===== config.mk =====
export PLATFORM = ihp-sg13g2
export DESIGN_NAME = config_port_arbiter_flat
export DESIGN_NICKNAME = d
export VERILOG_FILES = /design/src/rtl/config_port_arbiter_if.sv /design/src/rtl/config_port_arbiter.sv /design/src/flat_wrapper.sv
export SDC_FILE = /design/constraint.sdc
export NUM_CORES = 1
export LEC_CHECK = 0
export BUFFER_PORTS_ARGS = -buffer_cell sg13g2_buf_2
export CAP_MARGIN = 30
export CORE_MARGIN = 17
export CORE_UTILIZATION = 54
export DETAILED_ROUTE_END_ITERATION = 16
export PLACE_DENSITY = 0.9
export SLEW_MARGIN = 25
export SYNTH_ARGS = -nofsm -noshare
export SYNTH_HDL_FRONTEND = slang
export SYNTH_SLANG_ARGS = --single-unit

===== constraint.sdc =====
create_clock -name CLK -period 1.7 [get_ports CLK]
set_clock_uncertainty 0.15 [all_clocks]
set_input_delay 0.34 -clock CLK [delete_from_list [all_inputs] [get_ports CLK]]
set_output_delay 0.34 -clock CLK [all_outputs]
set_load 0.1 [all_outputs]

===== src/rtl/config_port_arbiter_if.sv =====
// Bus bundle between the configuration sources and the shared ConfigFSM write port.
// master = source/ConfigFSM side, slave = arbiter.
interface config_port_arbiter_if #(
  parameter int unsigned NUM_SRC    = 4,
  parameter int unsigned DATA_WIDTH = 32
);
  logic [NUM_SRC-1:0]            src_active;
  logic [NUM_SRC-1:0]            src_strobe;
  logic [NUM_SRC*DATA_WIDTH-1:0] src_data;
  logic [DATA_WIDTH-1:0]         ConfigWriteData;
  logic                          ConfigWriteStrobe;
  logic                          FSM_Reset;
  logic [NUM_SRC-1:0]            owner_onehot;
  logic                          busy;
  logic                          dropped_strobe;
  logic [7:0]                    drop_count;

  modport master (
    output src_active, src_strobe, src_data,
    input  ConfigWriteData, ConfigWriteStrobe, FSM_Reset, owner_onehot, busy,
           dropped_strobe, drop_count
  );

  modport slave (
    input  src_active, src_strobe, src_data,
    output ConfigWriteData, ConfigWriteStrobe, FSM_Reset, owner_onehot, busy,
           dropped_strobe, drop_count
  );
endinterface


===== src/rtl/config_port_arbiter.sv =====
// Session-locked arbiter for the ConfigFSM write port: the winning source keeps the port
// until it has been idle long enough, so no other source can splice words into its bitstream.
module config_port_arbiter #(
  parameter int unsigned NUM_SRC      = 4,
  parameter int unsigned DATA_WIDTH   = 32,
  parameter int unsigned IDLE_TIMEOUT = 16
) (
  input logic                  CLK,
  input logic                  resetn,
  config_port_arbiter_if.slave bus_io
);

  localparam logic [1:0] StIdle   = 2'd0;
  localparam logic [1:0] StSwitch = 2'd1;
  localparam logic [1:0] StGrant  = 2'd2;
  localparam logic [1:0] StHold   = 2'd3;

  localparam logic [7:0] TimeoutLast = 8'(IDLE_TIMEOUT - 1);

  logic [1:0]            state_q, state_d;
  logic [NUM_SRC-1:0]    owner_q, owner_d;
  logic                  pend_valid_q, pend_valid_d;
  logic [DATA_WIDTH-1:0] pend_data_q, pend_data_d;
  logic [DATA_WIDTH-1:0] wdata_q, wdata_d;
  logic                  wstrobe_q, wstrobe_d;
  logic                  fsm_reset_q, fsm_reset_d;
  logic                  dropped_q;
  logic [7:0]            drop_cnt_q, drop_cnt_d;
  logic [7:0]            idle_cnt_q, idle_cnt_d;

  logic [NUM_SRC-1:0]    req, win_oh, drop_mask;
  logic [DATA_WIDTH-1:0] win_data, own_data;
  logic                  own_strobe, own_req;

  // Highest index wins, so later loop iterations override earlier ones.
  always_comb begin
    req      = bus_io.src_active | bus_io.src_strobe;
    win_oh   = '0;
    win_data = '0;
    own_data = '0;
    for (int i = 0; i < NUM_SRC; i++) begin
      if (req[i]) begin
        win_oh    = '0;
        win_oh[i] = 1'b1;
        win_data  = bus_io.src_data[i*DATA_WIDTH +: DATA_WIDTH];
      end
      if (owner_q[i]) begin
        own_data = bus_io.src_data[i*DATA_WIDTH +: DATA_WIDTH];
      end
    end
    own_strobe = |(bus_io.src_strobe & owner_q);
    own_req    = |(req & owner_q);
  end

  always_comb begin
    state_d      = state_q;
    owner_d      = owner_q;
    pend_valid_d = pend_valid_q;
    pend_data_d  = pend_data_q;
    wdata_d      = wdata_q;
    wstrobe_d    = 1'b0;
    fsm_reset_d  = 1'b0;
    idle_cnt_d   = idle_cnt_q;
    drop_mask    = '0;

    case (state_q)
      StIdle: begin
        drop_mask = bus_io.src_strobe & ~win_oh;
        if (|req) begin
          state_d     = StSwitch;
          owner_d     = win_oh;
          fsm_reset_d = 1'b1;
          if (|(bus_io.src_strobe & win_oh)) begin
            pend_valid_d = 1'b1;
            pend_data_d  = win_data;
          end
        end
      end
      StSwitch: begin
        state_d   = StGrant;
        drop_mask = bus_io.src_strobe & ~owner_q;
        // The slot drains into the first GRANT cycle; a new owner word then has no room.
        if (pend_valid_q) begin
          wstrobe_d    = 1'b1;
          wdata_d      = pend_data_q;
          pend_valid_d = 1'b0;
          if (own_strobe) drop_mask = drop_mask | owner_q;
        end else if (own_strobe) begin
          wstrobe_d = 1'b1;
          wdata_d   = own_data;
        end
      end
      StGrant, StHold: begin
        drop_mask = bus_io.src_strobe & ~owner_q;
        if (own_strobe) begin
          wstrobe_d = 1'b1;
          wdata_d   = own_data;
        end
        if (state_q == StGrant) begin
          if (!own_req) begin
            state_d    = StHold;
            idle_cnt_d = 8'd0;
          end
        end else if (own_req) begin
          state_d = StGrant;
        end else if (idle_cnt_q == TimeoutLast) begin
          state_d = StIdle;
          owner_d = '0;
        end else begin
          idle_cnt_d = idle_cnt_q + 8'd1;
        end
      end
      default: state_d = StIdle;
    endcase

    drop_cnt_d = ((|drop_mask) && (drop_cnt_q != 8'hFF)) ? drop_cnt_q + 8'd1 : drop_cnt_q;
  end

  always_ff @(posedge CLK or negedge resetn) begin
    if (!resetn) begin
      state_q      <= StIdle;
      owner_q      <= '0;
      pend_valid_q <= 1'b0;
      pend_data_q  <= '0;
      wdata_q      <= '0;
      wstrobe_q    <= 1'b0;
      fsm_reset_q  <= 1'b0;
      dropped_q    <= 1'b0;
      drop_cnt_q   <= 8'd0;
      idle_cnt_q   <= 8'd0;
    end else begin
      state_q      <= state_d;
      owner_q      <= owner_d;
      pend_valid_q <= pend_valid_d;
      pend_data_q  <= pend_data_d;
      wdata_q      <= wdata_d;
      wstrobe_q    <= wstrobe_d;
      fsm_reset_q  <= fsm_reset_d;
      dropped_q    <= |drop_mask;
      drop_cnt_q   <= drop_cnt_d;
      idle_cnt_q   <= idle_cnt_d;
    end
  end

  assign bus_io.ConfigWriteData   = wdata_q;
  assign bus_io.ConfigWriteStrobe = wstrobe_q;
  assign bus_io.FSM_Reset         = fsm_reset_q;
  assign bus_io.owner_onehot      = owner_q;
  assign bus_io.busy              = (state_q != StIdle);
  assign bus_io.dropped_strobe    = dropped_q;
  assign bus_io.drop_count        = drop_cnt_q;

endmodule


===== src/flat_wrapper.sv =====
// flat-port wrapper written by rule: the top's interface ports become plain ports
module config_port_arbiter_flat 
#(
  parameter int unsigned NUM_SRC      = 4,
  parameter int unsigned DATA_WIDTH   = 32,
  parameter int unsigned IDLE_TIMEOUT = 16
)
  (CLK, resetn, bus_io_src_active, bus_io_src_strobe, bus_io_src_data, bus_io_ConfigWriteData, bus_io_ConfigWriteStrobe, bus_io_FSM_Reset, bus_io_owner_onehot, bus_io_busy, bus_io_dropped_strobe, bus_io_drop_count);
  config_port_arbiter_if #(.NUM_SRC(NUM_SRC), .DATA_WIDTH(DATA_WIDTH)) bus_io_i ();
  input logic CLK;
  input logic resetn;
  input wire logic [$bits(bus_io_i.src_active)-1:0] bus_io_src_active;
  input wire logic [$bits(bus_io_i.src_strobe)-1:0] bus_io_src_strobe;
  input wire logic [$bits(bus_io_i.src_data)-1:0] bus_io_src_data;
  output wire logic [$bits(bus_io_i.ConfigWriteData)-1:0] bus_io_ConfigWriteData;
  output wire logic [$bits(bus_io_i.ConfigWriteStrobe)-1:0] bus_io_ConfigWriteStrobe;
  output wire logic [$bits(bus_io_i.FSM_Reset)-1:0] bus_io_FSM_Reset;
  output wire logic [$bits(bus_io_i.owner_onehot)-1:0] bus_io_owner_onehot;
  output wire logic [$bits(bus_io_i.busy)-1:0] bus_io_busy;
  output wire logic [$bits(bus_io_i.dropped_strobe)-1:0] bus_io_dropped_strobe;
  output wire logic [$bits(bus_io_i.drop_count)-1:0] bus_io_drop_count;
  assign bus_io_i.src_active = bus_io_src_active;
  assign bus_io_i.src_strobe = bus_io_src_strobe;
  assign bus_io_i.src_data = bus_io_src_data;
  assign bus_io_ConfigWriteData = bus_io_i.ConfigWriteData;
  assign bus_io_ConfigWriteStrobe = bus_io_i.ConfigWriteStrobe;
  assign bus_io_FSM_Reset = bus_io_i.FSM_Reset;
  assign bus_io_owner_onehot = bus_io_i.owner_onehot;
  assign bus_io_busy = bus_io_i.busy;
  assign bus_io_dropped_strobe = bus_io_i.dropped_strobe;
  assign bus_io_drop_count = bus_io_i.drop_count;
  config_port_arbiter #(.NUM_SRC(NUM_SRC), .DATA_WIDTH(DATA_WIDTH), .IDLE_TIMEOUT(IDLE_TIMEOUT)) u_core (.CLK(CLK), .resetn(resetn), .bus_io(bus_io_i));
endmodule

==> flow_summary.toml, run 1 <==
[synthesis]
synth_ff_type = "dfrbpq_1"
ys_ff_latch = 90
syn-instance-count = 716
syn_nets = 854
syn-cell-area_sq_um = 10800
ys_top_cells_by_area = "dfrbpq_1 (41%), nand2_1 (7.9%), a22oi_1 (6.7%), a21oi_1 (6.4%), mux2_1 (6.2%)"
yosysMostFrequentCell = "nand2_1"
syn_avg_cell_area_sq_um = 15.1
synth_common_cells = "nand2_1 (117), dfrbpq_1 (90), a21oi_1 (76)"
synth_top_cell_by_area = "dfrbpq_1"
ys_seq_area_share_pct = 40.9
synth_top_area_share_pct = 40.9
synth_cell_types = 33
yosysWarnings = 1

[floorplan]
start_util_pct = 56.3
fp.dieH_um = 175
rows = 36
top_level_ports = 186
nWellTaps = 0
die_w_um = 175
dieArea_sq_um = 30700
coreArea_sq_um = 19100

[drt]
vias = 6185
wire_per_inst_um = 27.9
viasPerCell = 6.44
drcViolationCount = 0
wl_metal2_mm = 13.3
drt_first_pass_iters = 4
wl_mm = 26.8
wl_metal3_mm = 12.3
dr_wl_metal4_mm = 1.22
drt_iter0_drc = 452
ant_nets = 0

[pwr]
p_leak_nw = 455
power_density_nw_per_um2 = 732
max-vdd-ir-drop_mv = 14.3
power.total_mw = 9.87

[setup_path]
cp_max_fo = 8
setup.worst_path.start = "u_core.bus_io.owner_onehot[1]"
arrival_ns = 1.08
r2r_cells = 7
rr_endpoint = "u_core.bus_io.ConfigWriteData[13]"
timing.rr.start = "u_core.bus_io.owner_onehot[3]"
cp.depth = 2
cpPeakStageDelay_ns = 0.28
worst_path_max_delay_cell = "buf_2"
cp_top_family = "buffers and inverters"
endpoint = "bus_io_owner_onehot[1]"
crit_type = "flop to primary output"
cp-start-kind = "flop"
path_buf_inv = 2
crit_path_end_kind = "primary output"
path_cells = "buf_1 > buf_2"
worstPathRequired_ns = 1.21
r2r_slack_ns = 0.21

[placement]
pre_cts_slack_ns = 0.0542
place_hpwl_mm = 21.7
port_buffers = 185
gp_congestion = 0.549

[cells_and_area]
post-route-util_pct = 70.4
nets = 1094
regArea_sq_um = 4410
drive_gt1_share_pct = 27.4
diodes = 0
fillers = 890
multi_input_area_sq_um = 5580
syn2layout_area_growth_pct = 25.1

[clock_network]
clockBufferDepth = 2
hold_buffers = 0
cts_setup_buffers = 0
h-tree-depth = 4
cts_buffers = 17
cts_tree = "built"
insertion_delay_ns = 0.29
cts_resized = 0
clkSinkCount = 90
clkTransAtPathRegs_ns = 0.03
cts_root_buffer = "buf_8"

[sta]
layout_min_cycle_time_ns = 1.57
fmax_mhz = 638
fanout_violations = 1
finalHoldViolCount = 0
worst_pin_slew_ns = 0.299
fin_ws_ns = 0.132
fin_setup_tns_ns = 0
grt_setup_unrepaired = "no"
maxSlewHeadroom_pct = 88.1
drv_slew = 0
fin_crit_sh_pct = 92.2
final-setup-viol-count = 0

[global_routing]
grt_max_degree = 17
grt-ovfl-total = 0
grt_pass1_wl_mm = 40.8
grt_pass1_vias = 6110
track_usage_pct = 11.4
antenna_found_initial = 0

[job]
maxCapViolCount = 0

[hold_path]
hold_class = "input port to flop"

[status]
status = "complete, but fails checks"
violations = "max-fanout violations"
area by class of cell:
class | instances | area share, %
Clock buffer | 17 | 5.56
Timing Repair Buffer | 289 | 19.6
Multi-Input combinational cell | 544 | 41.4
Inverter | 14 | 0.565
Sequential cell | 90 | 32.7
Clock inverter | 6 | 0.242
how the worst min path moves through the flow:
stage | from | to | slack (ns) | cells past startpoint
3_3_place_gp | u_core.bus_io.drop_count[2] | u_core.bus_io.drop_count[2] | 0.13 | 1
2_1_floorplan | u_core.idle_cnt_q[3] | u_core.idle_cnt_q[3] | 0.15 | 2
4_1_cts | bus_io_src_data[115] | u_core.bus_io.ConfigWriteData[19] | 0.1 | 3
6_report | bus_io_src_data[115] | u_core.bus_io.ConfigWriteData[19] | 0.12 | 3
3_5_place_dp | u_core.bus_io.drop_count[2] | u_core.bus_io.drop_count[2] | 0.14 | 1
5_1_grt | bus_io_src_data[115] | u_core.bus_io.ConfigWriteData[19] | 0.1 | 3
routing by layer:
metal	vias up	global-route usage, %	part of all wire, %
Metal5	-	0	0
Metal1	3115	-	-
Metal4	0	0.221	4.6
Metal2	2810	28.2	50
Metal3	260	18.3	46
flip-flops by register name, summed over array words and instances (netlist names):
signal / cells
u_core.pend_data_q: 32
u_core.state_q: 2
u_core.bus_io.dropped_strobe: 1
u_core.bus_io.owner_onehot: 4
u_core.bus_io.ConfigWriteData: 32
u_core.idle_cnt_q: 8
u_core.pend_valid_q: 1
u_core.bus_io.drop_count: 8
u_core.bus_io.ConfigWriteStrobe: 1
u_core.bus_io.FSM_Reset: 1
where the power goes:
group / total (mW) / internal (mW) / switching, mW
sequential: 4.23 / 3.90 / 0.335
clock: 2.07 / 1.42 / 0.653
combinational: 3.57 / 1.13 / 2.44
layout by cell type, fill, tap and decap left out, types with 29 or more instances in the layout:
| cell | count |
|---|---|
| nand2_2 | 29 |
| nand2_1 | 117 |
| a21oi_1 | 76 |
| mux2_1 | 37 |
| o21ai_1 | 51 |
| nand3_1 | 41 |
| buf_1 | 77 |
| a21o_1 | 37 |
| dfrbpq_1 | 90 |
| a22oi_1 | 67 |
| nand3b_1 | 33 |
| buf_2 | 200 |
logic make-up (layout without fill, tap and decap cells):
group / Yosys count / after routing / share of synthesized area, %
flip-flops: 90 / 90 / 40.9
buffers and inverters: 82 / 326 / 7.36
AO/OA/AOI/OAI: 236 / 236 / 22.5
multiplexers: 37 / 37 / 6.23
XOR/XNOR: 3 / 3 / 0.404
AND/OR/NAND/NOR: 268 / 268 / 22.6
tightest hold or removal path: stages:
cell and delay [ns]:
buf_2 0.06, a21oi_1 0.07, o21ai_1 0.05
metrics by stage:
stage	cell area, sq um	hold WS (ns)	instances
after detailed placement	12700	0.136	937
after global placement	12700	0.134	937
after global routing	13500	0.0991	960
after CTS	13500	0.0993	960
final	13500	0.117	960
after floorplan	10800	0.147	716
Note: power is estimated with default switching activity, not from simulation.
==> run 2, diff against run 1 <==
--- a/config.mk
+++ b/config.mk
@@ -8,9 +8,9 @@
 export BUFFER_PORTS_ARGS = -buffer_cell sg13g2_buf_2
 export CAP_MARGIN = 30
 export CORE_MARGIN = 17
-export CORE_UTILIZATION = 54
+export CORE_UTILIZATION = 40
 export DETAILED_ROUTE_END_ITERATION = 16
-export PLACE_DENSITY = 0.9
+export PLACE_DENSITY = 0.72
 export SLEW_MARGIN = 25
 export SYNTH_ARGS = -nofsm -noshare
 export SYNTH_HDL_FRONTEND = slang
==> run 2 against run 1 <==
Compared with the run above: the flow still finishes with violations (max-fanout violations); combinational power shrank 2%; die area rose by 28%; clock power barely moved; cell count decreased by 0.63%; worst setup slack got worse by 0.038 ns; register-to-register slack got worse by 0.03 ns; routed wire length rose by 4.8%; highest routed layer unchanged.
==> flow_summary.toml, run 2 (synthesis gave the netlist of run 1 again) <==
[sta]
fin_ws_ns = 0.0945
grt_setup_unrepaired = "no"
holdWs_ns = 0.108
finalHoldViolCount = 0
final-setup-viol-count = 0
layout_min_cycle_time_ns = 1.61
fmax_mhz = 623
maxSlewHeadroom_pct = 89.6
worst_pin_slew_ns = 0.260
fin_setup_tns_ns = 0
fin_crit_sh_pct = 94.4
drv_slew = 0
fanout_violations = 1

[drt]
drt_iter0_drc = 307
ant_nets = 0
wire_per_inst_um = 29.4
drcViolationCount = 0
wl_mm = 28.1
vias = 5913
drt_first_pass_iters = 5
viasPerCell = 6.20

[placement]
gp_congestion = 0.551
place_hpwl_mm = 22.9
pre_cts_slack_ns = 0.0518
port_buffers = 185
place_inst = 931

[setup_path]
timing.rr.start = "u_core.bus_io.owner_onehot[1]"
crit_path_end_kind = "primary output"
path_cells = "buf_2 > buf_1 > buf_2"
arrival_ns = 1.12
cp-start-kind = "flop"
cpPeakStageDelay_ns = 0.24
worstPathRequired_ns = 1.21
worst_path_max_delay_cell = "dfrbpq_1"
cp_max_fo = 8
r2r_cells = 8
r2r_slack_ns = 0.18
cp_top_family = "buffers and inverters"
crit_path_frequent_cell = "buf_2"
path_buf_inv = 3
crit_type = "flop to primary output"
rr_endpoint = "u_core.bus_io.ConfigWriteData[8]"

[clock_network]
clkSinkCount = 90
clockBufferDepth = 2
h-tree-depth = 4
cts_tree = "built"
insertion_delay_ns = 0.30
clkTransAtPathRegs_ns = 0.03
hold_buffers = 0
cts_buffers = 17
cts_root_buffer = "buf_8"

[cells_and_area]
fillers = 1537
stdcell_count = 954
drive_gt1_share_pct = 27.9
layout_commonest_cell = "buf_2"
nets = 1088
diodes = 0
layout_common_cells = "buf_2 (202), nand2_1 (117), dfrbpq_1 (90), a21oi_1 (76), buf_1 (68)"
syn2layout_area_growth_pct = 24.5

[global_routing]
antenna_found_initial = 0
grt_max_degree = 17
grt_pass1_wl_mm = 42.3
track_usage_pct = 9.42
grt_pass1_vias = 6223
grt-ovfl-total = 0

[pwr]
max-vdd-ir-drop_mv = 13.3
power.total_mw = 9.81
p_leak_nw = 862
power_density_nw_per_um2 = 731

[floorplan]
dieArea_sq_um = 39300
fp.dieH_um = 198
die_w_um = 198
coreArea_sq_um = 26000
start_util_pct = 41.5
top_level_ports = 186
rows = 42
nWellTaps = 0

[status]
violations = "max-fanout violations"
status = "complete, but fails checks"

[hold_path]
hold_class = "input port to flop"
worstHoldStart = "bus_io_src_data[117]"
min_path_cells = 3
min_to = "u_core.bus_io.ConfigWriteData[21]"

[job]
maxCapViolCount = 0
[run 2: cell count changes in the layout (fill, tap and decap cells not counted)]
cell,delta
buf_8,-3
buf_2,+2
buf_4,+4
buf_1,-9
[run 2: cell type report]
class	count	area, sq um	share of cell area [%]
clock buffer	17	749	5.58
clock inverter	6	32.7	0.243
multi-input combinational	544	5580	41.6
inverter	14	76.2	0.568
sequential	90	4410	32.8
timing repair buffer	283	2580	19.2
[run 2: where the power goes]
group	internal, mW	switching [mW]	total (mW)
sequential	3.89	0.328	4.22
combinational	1.10	2.40	3.50
clock	1.42	0.667	2.09
total	6.42	3.39	9.81
[run 2: metrics by stage]
| step | utilization, % | instance area (sq um) |
|---|---|---|
| final | 51.7 | 13400 |
| after global routing | 51.7 | 13400 |
| after CTS | 51.7 | 13400 |
| after detailed placement | 48.6 | 12600 |
| after global placement | 48.6 | 12600 |
| after floorplan | - | 10800 |
[run 2: per-layer routing]
layer / routed length (um) / up-vias / share of wire, % / track usage (%)
Metal1: - / 3106 / - / -
Metal2: 14400 / 2656 / 51 / 22.7
Metal3: 12700 / 151 / 45 / 15.4
Metal4: 911 / 0 / 3.2 / 0.360
Metal5: 0 / - / 0 / 0
[run 2: worst min-delay path: cells and delay by family]
family	cells	cell delay, ns
AOI/OAI and AO/OA	2	0.12
buffers and inverters	1	0.06
[run 2: how the worst max path moves through the flow]
| stage | slack (ns) | depth (start not counted) | startpoint | to |
|---|---|---|---|---|
| floorplan | 0.01 | 8 | u_core.bus_io.owner_onehot[2] | u_core.bus_io.drop_count[6] |
| global placement | 0.08 | 8 | bus_io_src_strobe[3] | u_core.pend_data_q[28] |
| detailed placement | 0.05 | 8 | bus_io_src_strobe[3] | u_core.pend_data_q[23] |
| CTS | 0.08 | 3 | u_core.bus_io.owner_onehot[2] | bus_io_owner_onehot[2] |
| global route | 0.02 | 3 | u_core.bus_io.owner_onehot[2] | bus_io_owner_onehot[2] |
| finish | 0.09 | 3 | u_core.bus_io.owner_onehot[2] | bus_io_owner_onehot[2] |
[run 2: what timing repair did]
item,CTS,global route
endpoints found under the hold margin,0,0
setup endpoints to repair,1,0
resized for setup,1,0
setup buffers,0,0
==> run 3, diff against run 2 <==
--- a/config.mk
+++ b/config.mk
@@ -7,6 +7,7 @@
 export LEC_CHECK = 0
 export BUFFER_PORTS_ARGS = -buffer_cell sg13g2_buf_2
 export CAP_MARGIN = 30
+export CORE_ASPECT_RATIO = 0.75
 export CORE_MARGIN = 17
 export CORE_UTILIZATION = 40
 export DETAILED_ROUTE_END_ITERATION = 16
==> run 3 against run 2 <==
Compared with the run above: the run still ends with max-fanout violations unresolved; via count rose by 2.4%; critical path depth decreased by 1; worst setup slack worse by 0.0010 ns; die area rose by 0.29%; fmax barely moved; critical path type unchanged; highest routed layer unchanged.
==> flow_summary.toml, run 3 (synthesis gave the netlist of run 1 again) <==
[setup_path]
cp_top_family = "buffers and inverters"
crit_path_end_kind = "primary output"
worstPathRequired_ns = 1.21
cp-start-kind = "flop"
worst_path_max_delay_cell = "buf_2"
path_cells = "buf_1 > buf_2"
rr_endpoint = "u_core.bus_io.ConfigWriteData[19]"
r2r_slack_ns = 0.25
cpPeakStageDelay_ns = 0.28
arrival_ns = 1.12
path_buf_inv = 2
timing.rr.start = "u_core.bus_io.owner_onehot[0]"
cp_max_fo = 8
r2r_cells = 7
crit_type = "flop to primary output"

[global_routing]
antenna_found_initial = 0
track_usage_pct = 9.59
grt_pass1_wl_mm = 43.8
grt_max_degree = 17
grt-ovfl-total = 0
grt_pass1_vias = 6480

[placement]
port_buffers = 185
pre_cts_slack_ns = 0.0287
gp_congestion = 0.584
place_hpwl_mm = 23.5

[clock_network]
clkTransAtPathRegs_ns = 0.03
cts_resized = 0
cts_buffers = 17
cts_root_buffer = "buf_8"
clockBufferDepth = 2
cts_tree = "built"
cts_setup_buffers = 0
hold_buffers = 0
h-tree-depth = 4
insertion_delay_ns = 0.29
clkSinkCount = 90

[cells_and_area]
multi_input_area_sq_um = 5580
nets = 1097
drive_gt1_share_pct = 28.9
syn2layout_area_growth_pct = 26.3
regArea_sq_um = 4410
post-route-util_pct = 51.5
layout_commonest_cell = "buf_2"
layout_common_cells = "buf_2 (204), nand2_1 (117), dfrbpq_1 (90), a21oi_1 (76), a22oi_1 (67)"
fillers = 1560
diodes = 0

[sta]
drv_slew = 0
finalHoldViolCount = 0
maxSlewHeadroom_pct = 89.9
layout_min_cycle_time_ns = 1.61
fin_ws_ns = 0.0935
grt_setup_unrepaired = "no"
fmax_mhz = 622
final-setup-viol-count = 0
holdWs_ns = 0.118
fanout_violations = 1
fin_crit_sh_pct = 94.5
worst_pin_slew_ns = 0.253
fin_setup_tns_ns = 0

[drt]
ant_nets = 0
vias = 6053
drcViolationCount = 0
viasPerCell = 6.29
drt_first_pass_iters = 4
drt_iter0_drc = 283
wl_mm = 28.6
wire_per_inst_um = 29.7

[floorplan]
top_level_ports = 186
coreArea_sq_um = 26500
fp.dieH_um = 176
die_w_um = 224
rows = 37
dieArea_sq_um = 39400
start_util_pct = 40.8
nWellTaps = 0

[pwr]
power.total_mw = 10.0
p_leak_nw = 882
max-vdd-ir-drop_mv = 12.5
swShare_pct = 34.6
p_int_mw = 6.53
p_sw_mw = 3.46
pwr-share-comb_pct = 36.6
clockPowerShare_pct = 20.9
power_density_nw_per_um2 = 734
p_seq_share_pct = 42.5

[status]
status = "complete, but fails checks"
violations = "max-fanout violations"

[hold_path]
min_path_cells = 3
min_to = "u_core.bus_io.ConfigWriteData[6]"
hold_class = "input port to flop"
worstHoldStart = "bus_io_src_data[102]"

[job]
maxCapViolCount = 0
-- run 3: cell count changes in the layout (fill, tap and decap cells not counted), sizes merged --
| cell | change |
|---|---|
| buf | +9 |
-- run 3: tightest hold or removal path, stage by stage --
cell and delay, ns:
buf_2 0.06, a21oi_1 0.07, o21ai_1 0.05
-- run 3: final cells by class --
cell class | instances | share of cell area (%)
sequential | 90 | 32.4
timing repair buffer | 292 | 20.4
clock inverter | 6 | 0.240
multi-input combinational | 544 | 41.0
inverter | 14 | 0.560
clock buffer | 17 | 5.50
-- run 3: worst max path at each step --
| stage | slack (ns) | from | cells after the start | to |
|---|---|---|---|---|
| after global placement | 0.05 | bus_io_src_strobe[3] | 8 | u_core.pend_data_q[0] |
| after detailed placement | 0.03 | bus_io_src_strobe[3] | 8 | u_core.pend_data_q[0] |
| after global routing | 0.03 | u_core.bus_io.owner_onehot[0] | 2 | bus_io_owner_onehot[0] |
| after CTS | 0.07 | u_core.bus_io.owner_onehot[0] | 2 | bus_io_owner_onehot[0] |
| final | 0.09 | u_core.bus_io.owner_onehot[0] | 2 | bus_io_owner_onehot[0] |
| after floorplan | 0.01 | u_core.bus_io.owner_onehot[2] | 8 | u_core.bus_io.drop_count[6] |
-- run 3: metal layers --
metal | up-vias | wire length, um | GRT usage (%) | part of all wire (%)
Metal5 | - | 0 | 0 | 0
Metal4 | 0 | 472 | 0.0793 | 1.7
Metal1 | 3122 | - | - | -
Metal2 | 2817 | 12900 | 20.2 | 45
Metal3 | 114 | 15200 | 18.2 | 53
-- run 3: power by group through the flow --
stage          clock, mW  combinational (mW)  sequential, mW
4_1_cts             2.12                3.65            4.25
3_5_place_dp           0                3.64            4.28
3_3_place_gp           0                3.60            4.26
6_report            2.09                3.66            4.25
5_1_grt             2.20                3.95            4.32
2_1_floorplan          0                1.59            5.15
-- run 3: stage by stage --
step | std cells | instance area [sq um]
finish | 963 | 13600
global route | 963 | 13600
CTS | 963 | 13600
detailed placement | 940 | 12800
global placement | 940 | 12800
floorplan | 716 | 10800
